File: src/rtl/int2fp_seq.sv
// ---------------------------------------------------------------------------
// int2fp_seq : multi-cycle integer to IEEE-754 single-precision converter.
//
// One integer (signed or unsigned) is accepted through a valid/ready
// handshake, its magnitude is normalised by a one-bit-per-cycle left shifter,
// and the packed {sign, exponent, fraction} word is returned through a second
// valid/ready handshake. Default rounding is truncation toward zero.
//
// Optional build macro:
//   INT2FP_RNE_EN  - when defined, packing rounds to nearest, ties to even.
//
// Ports:
//   clk        in   clock, rising edge
//   rst        in   synchronous reset, active-high, highest priority
//   in_valid   in   input integer valid
//   in_ready   out  converter can accept (high only while idle)
//   in_int     in   integer operand [IW-1:0]
//   in_signed  in   1 = in_int is two's complement, 0 = unsigned
//   out_valid  out  result valid
//   out_ready  in   downstream accepts result
//   result     out  IEEE-754 encoding [N-1:0]
//   inexact    out  nonzero bits were discarded below the fraction LSB
// ---------------------------------------------------------------------------
module int2fp_seq #(
    parameter int N  = 32,
    parameter int M  = 23,
    parameter int EB = N - M - 1,
    parameter int IW = 32
) (
    input  logic          clk,
    input  logic          rst,
    input  logic          in_valid,
    output logic          in_ready,
    input  logic [IW-1:0] in_int,
    input  logic          in_signed,
    output logic          out_valid,
    input  logic          out_ready,
    output logic [N-1:0]  result,
    output logic          inexact
);

    // Shift counter must hold up to IW-1; it is also zero-extended into the
    // exponent, so it must not be wider than EB (true for IW <= 64).
    localparam int SW        = $clog2(IW) + 1;
    // Number of magnitude bits that fall below the fraction LSB.
    localparam int DW        = IW - 1 - M;
    // Exponent of a magnitude whose MSB sits at bit IW-1 with no shifting.
    localparam int EXP_TOP_I = 127 + IW - 1;

    localparam logic [EB-1:0] EXP_TOP = EXP_TOP_I[EB-1:0];
    localparam logic [SW-1:0] SH_ONE  = {{(SW-1){1'b0}}, 1'b1};
    localparam logic [IW-1:0] IW_ONE  = {{(IW-1){1'b0}}, 1'b1};

    typedef enum logic [2:0] {
        S_IDLE = 3'd0,
        S_ABS  = 3'd1,
        S_NORM = 3'd2,
        S_PACK = 3'd3,
        S_DONE = 3'd4
    } state_t;

    state_t          state_r;
    state_t          state_n;
    logic [IW-1:0]   int_r;
    logic            signed_r;
    logic            sign_r;
    logic [IW-1:0]   mag_r;
    logic [SW-1:0]   shcnt_r;
    logic [N-1:0]    result_r;
    logic            inexact_r;
    logic            in_ready_r;
    logic            out_valid_r;

    logic            abs_sign_s;
    logic [IW-1:0]   abs_mag_s;
    logic            norm_done_s;
    logic [M-1:0]    frac_s;
    logic [DW-1:0]   disc_s;
    logic [EB-1:0]   exp_s;
    logic [M-1:0]    frac_fin_s;
    logic [EB-1:0]   exp_fin_s;
    logic            inexact_s;
    logic [N-1:0]    pack_result_s;
`ifdef INT2FP_RNE_EN
    logic            rnd_bit_s;
    logic [DW-1:0]   sticky_bits_s;
    logic            sticky_s;
    logic [M:0]      frac_inc_s;
`endif

    assign in_ready  = in_ready_r;
    assign out_valid = out_valid_r;
    assign result    = result_r;
    assign inexact   = inexact_r;

    // Sign and magnitude of the captured operand; negating the most negative
    // value yields 2^(IW-1), which is exactly the wanted unsigned magnitude.
    always_comb begin
        abs_sign_s = signed_r & int_r[IW-1];
        if (abs_sign_s) begin
            abs_mag_s = ~int_r + IW_ONE;
        end else begin
            abs_mag_s = int_r;
        end
    end

    // Normalisation stops once the MSB is set or the magnitude is zero.
    always_comb begin
        norm_done_s = (mag_r == {IW{1'b0}}) || mag_r[IW-1];
    end

    // Packing: exponent from shift count, fraction below the hidden bit,
    // optional round-to-nearest-even with fraction carry into the exponent.
    always_comb begin
        frac_s = mag_r[IW-2 -: M];
        disc_s = mag_r[DW-1:0];
        exp_s  = EXP_TOP - {{(EB-SW){1'b0}}, shcnt_r};
`ifdef INT2FP_RNE_EN
        rnd_bit_s     = disc_s[DW-1];
        sticky_bits_s = disc_s << 1'b1;
        sticky_s      = |sticky_bits_s;
        frac_inc_s    = {1'b0, frac_s} + {{M{1'b0}}, 1'b1};
        if (rnd_bit_s && (sticky_s || frac_s[0])) begin
            frac_fin_s = frac_inc_s[M-1:0];
            exp_fin_s  = exp_s + {{(EB-1){1'b0}}, frac_inc_s[M]};
        end else begin
            frac_fin_s = frac_s;
            exp_fin_s  = exp_s;
        end
        inexact_s = rnd_bit_s | sticky_s;
`else
        frac_fin_s = frac_s;
        exp_fin_s  = exp_s;
        inexact_s  = |disc_s;
`endif
        if (mag_r == {IW{1'b0}}) begin
            pack_result_s = {N{1'b0}};
        end else begin
            pack_result_s = {sign_r, exp_fin_s, frac_fin_s};
        end
    end

    // Next-state logic of the conversion sequencer.
    always_comb begin
        state_n = state_r;
        case (state_r)
            S_IDLE: begin
                if (in_valid) begin
                    state_n = S_ABS;
                end else begin
                    state_n = S_IDLE;
                end
            end
            S_ABS: begin
                state_n = S_NORM;
            end
            S_NORM: begin
                if (norm_done_s) begin
                    state_n = S_PACK;
                end else begin
                    state_n = S_NORM;
                end
            end
            S_PACK: begin
                state_n = S_DONE;
            end
            S_DONE: begin
                if (out_ready) begin
                    state_n = S_IDLE;
                end else begin
                    state_n = S_DONE;
                end
            end
            default: begin
                state_n = S_IDLE;
            end
        endcase
    end

    // State register, registered handshake outputs and datapath registers.
    always_ff @(posedge clk) begin
        if (rst) begin
            state_r     <= S_IDLE;
            in_ready_r  <= 1'b1;
            out_valid_r <= 1'b0;
            result_r    <= {N{1'b0}};
            inexact_r   <= 1'b0;
            shcnt_r     <= {SW{1'b0}};
            int_r       <= {IW{1'b0}};
            signed_r    <= 1'b0;
            sign_r      <= 1'b0;
            mag_r       <= {IW{1'b0}};
        end else begin
            state_r     <= state_n;
            in_ready_r  <= (state_n == S_IDLE);
            out_valid_r <= (state_n == S_DONE);
            case (state_r)
                S_IDLE: begin
                    if (in_valid) begin
                        int_r    <= in_int;
                        signed_r <= in_signed;
                    end
                end
                S_ABS: begin
                    sign_r  <= abs_sign_s;
                    mag_r   <= abs_mag_s;
                    shcnt_r <= {SW{1'b0}};
                end
                S_NORM: begin
                    if (!norm_done_s) begin
                        mag_r   <= mag_r << 1'b1;
                        shcnt_r <= shcnt_r + SH_ONE;
                    end
                end
                S_PACK: begin
                    result_r  <= pack_result_s;
                    inexact_r <= inexact_s;
                end
                default: begin
                end
            endcase
        end
    end

endmodule
File: config.mk
export PLATFORM = asap7
export DESIGN_NAME = int2fp_seq
export DESIGN_NICKNAME = d
export VERILOG_FILES = /design/src/rtl/int2fp_seq.sv
export SDC_FILE = /design/constraint.sdc
export NUM_CORES = 1
export LEC_CHECK = 0
export ABC_AREA = 1
export BUFFER_PORTS_ARGS = -buffer_cell BUFx2_ASAP7_75t_R
export CORE_UTILIZATION = 50
export CORNER = TC
export DETAILED_ROUTE_END_ITERATION = 6
export HOLD_SLACK_MARGIN = 12.0
export PLACE_DENSITY_LB_ADDON = 0.08
export SLEW_MARGIN = 20
export SYNTH_ARGS = -nofsm -noshare
export SYNTH_HDL_FRONTEND = slang
export SYNTH_SLANG_ARGS = --single-unit
File: constraint.sdc
# times in ps, capacitances in fF
create_clock -name clk -period 290 [get_ports clk]
set_clock_uncertainty 10 [all_clocks]
set_input_delay 29 -clock clk [delete_from_list [all_inputs] [get_ports clk]]
set_output_delay 29 -clock clk [all_outputs]
set_load 10 [all_outputs]
==> results.cfg <==
[sta]
setup_viol_count_final = 1
max_freq_mhz = 3436
fin_crit_sh_pct = 100.3
timing.final.ws_setup_ps = -0.9978
min_period_ps = 291.0
worst_slew_pin_slew_ps = 120.7
drv_slew = 0
slew_headroom_pct = 62.27
hold_violations = 0
rsz0062_at_grt = true

[critical_path]
cp_max_fo = 4
arrival_ps = 332
r2r_cells = 8
crit_type = reg2reg
crit_required_ps = 331
crit_path_start_kind = flop
endpoint_kind = flop
r2r_slack_ps = -1
r2r-end = mag_r[22]$_SDFFE_PP0P_
reg2reg_from = int_r[31]$_SDFFE_PP0P_

[logic_synthesis]
ys_warn_count = 1
ys_ff_latch = 109
netlist_area_sq_um = 92.35
syn_nets = 806
synth.distinct_cells = 34
synth.top_cell.area_share_pct = 34.42
synth_top_cell_by_area = DFFHQNx1
synth_cells = 769
syn_avg_cell_area_sq_um = 0.1201
synth-seq-area-share_pct = 34.42
synthTopCellsByArea = DFFHQNx1, NAND2x1, AOI21x1

[min_path]
min_path_cells = 4
hp-start = in_int[9]
min_to = int_r[9]$_SDFFE_PP0P_
hp-class = in2reg

[run_status]
violations = setup timing
status = finished with violations

[placement]
pre_cts_slack_ps = -10.21
placedCellCount = 971
portBuffers = 71
dpl.hpwl_um = 1380
place_area_sq_um = 104.0
gp_congestion = 0.5545

[power_and_ir_drop]
p_per_area_mw_per_mm2 = 11150
p_int_uw = 822.9
ir_worst_vdd_v = 0.003677
swShare_pct = 34.27
seqPwrFrac_pct = 42.7
power.share.clock_pct = 19.2
p_sw_uw = 429.1
power_leakage_nw = 109.4
p_comb_share_pct = 38.1
p_total_mw = 1.252

[global_routing]
grt_pass1_vias = 6443
grt-ovfl-total = 0
grt_pass1_wl_um = 3047
grt_max_degree = 58
grt_util_all_layers_pct = 9.565

[floorplanning]
design.die.area_sq_um = 243.0
core_area_sq_um = 183.0
io_pins = 72
die_w_um = 15.59
initial_core_util_pct = 50.47
die_h_um = 15.59
num_rows = 50

[detailed_routing]
wl_per_cell_um = 1.796
vias = 6816
detail_route.first_pass.iterations = 2
drtIter0Drc = 119
drt_wl_total_um = 1888
postRouteAntennaNets = 0
drc = 0
via_per_inst = 6.485

[clocking]
clkSinkCount = 109
cts_buffer_depth = 2
htreeDepth = 3
cts_tree = built
cts_buffers = 9
worstSkewPairLatency_ps = 67
ctsRootBufferMaster = BUFx4
path_clk_slew_ps = 30

[finish]
fin_util_pct = 61.35
syn2layout_area_growth_pct = 21.57
stdcell_area_sq_um = 112.3
layout_commonest_cell = BUFx2
drive_gt1_share_pct = 39.75
layout.nets = 986
final_cell_mix = BUFx2, DFFHQNx1, INVx1
diodes = 0
stdcell_count = 1051

[flow_run]
maxCapViolCount = 0
-- cell usage after synthesis (all sizes together) --
cell	number
OR3	41
OA22	1
AOI211	1
NOR2	68
AOI22	1
XOR2	15
NAND2	89
INV	112
DFFHQN	109
XNOR2	1
OAI21	46
NAND3	5
AND2	42
AND3	5
OA211	34
NOR3	5
AO22	8
OR4	2
OR2	2
BUF	41
AO21	50
AND4	1
OA21	32
AOI21	58
-- timing repair --
action | CTS | global route
pin swaps | 8 | 26
endpoints found under the hold margin | 53 | 0
gates resized for setup | 15 | 15
setup endpoints to repair | 36 | 35
setup buffers | 11 | 15
hold buffers | 39 | 0
gates cloned | 4 | 0
-- stage by stage --
step | hold WS [ps] | setup TNS [ps]
3_5_place_dp | 43.45 | -171.8
6_report | 15.77 | -0.9978
4_1_cts | 12.96 | -4.511
3_3_place_gp | 42.68 | -61.95
5_1_grt | 12.23 | -115.9
2_1_floorplan | 34.79 | 0
-- final cells by class --
class,instances,area [sq um]
clock buffer,12,1.502
clock inverter,1,0.07290
fill,1031,70.71
inverter,112,5.030
multi-input combinational,507,52.59
sequential,109,31.78
tap,100,2.916
timing repair buffer,209,18.31
timing repair inverter,1,0.05832
-- cell families after synthesis --
logic type / Yosys count / share of synthesized area, %
simple gates: 260 / 26.32
compound gates: 231 / 27.34
buf+inv: 153 / 9.141
flops: 109 / 34.42
xor+xnor: 16 / 2.779
-- worst max-delay path, stage by stage (launching register included) --
cell      delay [ps]
DFFHQNx1          66
NOR2x2            24
BUFx6f            22
OAI21x1           26
NAND3x1           42
NOR3x1            21
XOR2x2            37
OAI21x1           11
AOI21x1           15
-- layer usage --
layer,GRT usage [%],wire (um),vias up
M1,-,-,2851
M2,22.33,789,3654
M3,19.78,934,278
M4,2.045,128,33
M5,2.176,34,0
M6,0,0,0
M7,0,0,-
-- worst max-delay path by stage --
stage / slack, ps / end / from
4_1_cts: -2 / mag_r[22]$_SDFFE_PP0P_ / int_r[31]$_SDFFE_PP0P_
6_report: -1 / mag_r[22]$_SDFFE_PP0P_ / int_r[31]$_SDFFE_PP0P_
2_1_floorplan: 3 / mag_r[26]$_SDFFE_PP0P_ / mag_r[20]$_SDFFE_PP0P_
5_1_grt: -10 / mag_r[24]$_SDFFE_PP0P_ / mag_r[3]$_SDFFE_PP0P_
3_5_place_dp: -10 / mag_r[24]$_SDFFE_PP0P_ / mag_r[0]$_SDFFE_PP0P_
3_3_place_gp: -6 / mag_r[15]$_SDFFE_PP0P_ / state_r[2]$_SDFF_PP0_
-- power by group through the flow --
| stage | registers (mW) | logic, mW | clock network (mW) |
|---|---|---|---|
| floorplan | 0.558 | 0.333 | 0 |
| global placement | 0.554 | 0.424 | 0 |
| finish | 0.534 | 0.477 | 0.240 |
| global route | 0.537 | 0.499 | 0.254 |
| detailed placement | 0.555 | 0.427 | 0 |
| CTS | 0.535 | 0.459 | 0.243 |
-- state kept, by name, summed over array words and instances (netlist names) --
name	count
mag_r	32
result	32
signed_r	1
state_r	3
sign_r	1
in_ready	1
inexact	1
int_r	32
shcnt_r	6
No activity file was read; power rests on OpenSTA's default activity.
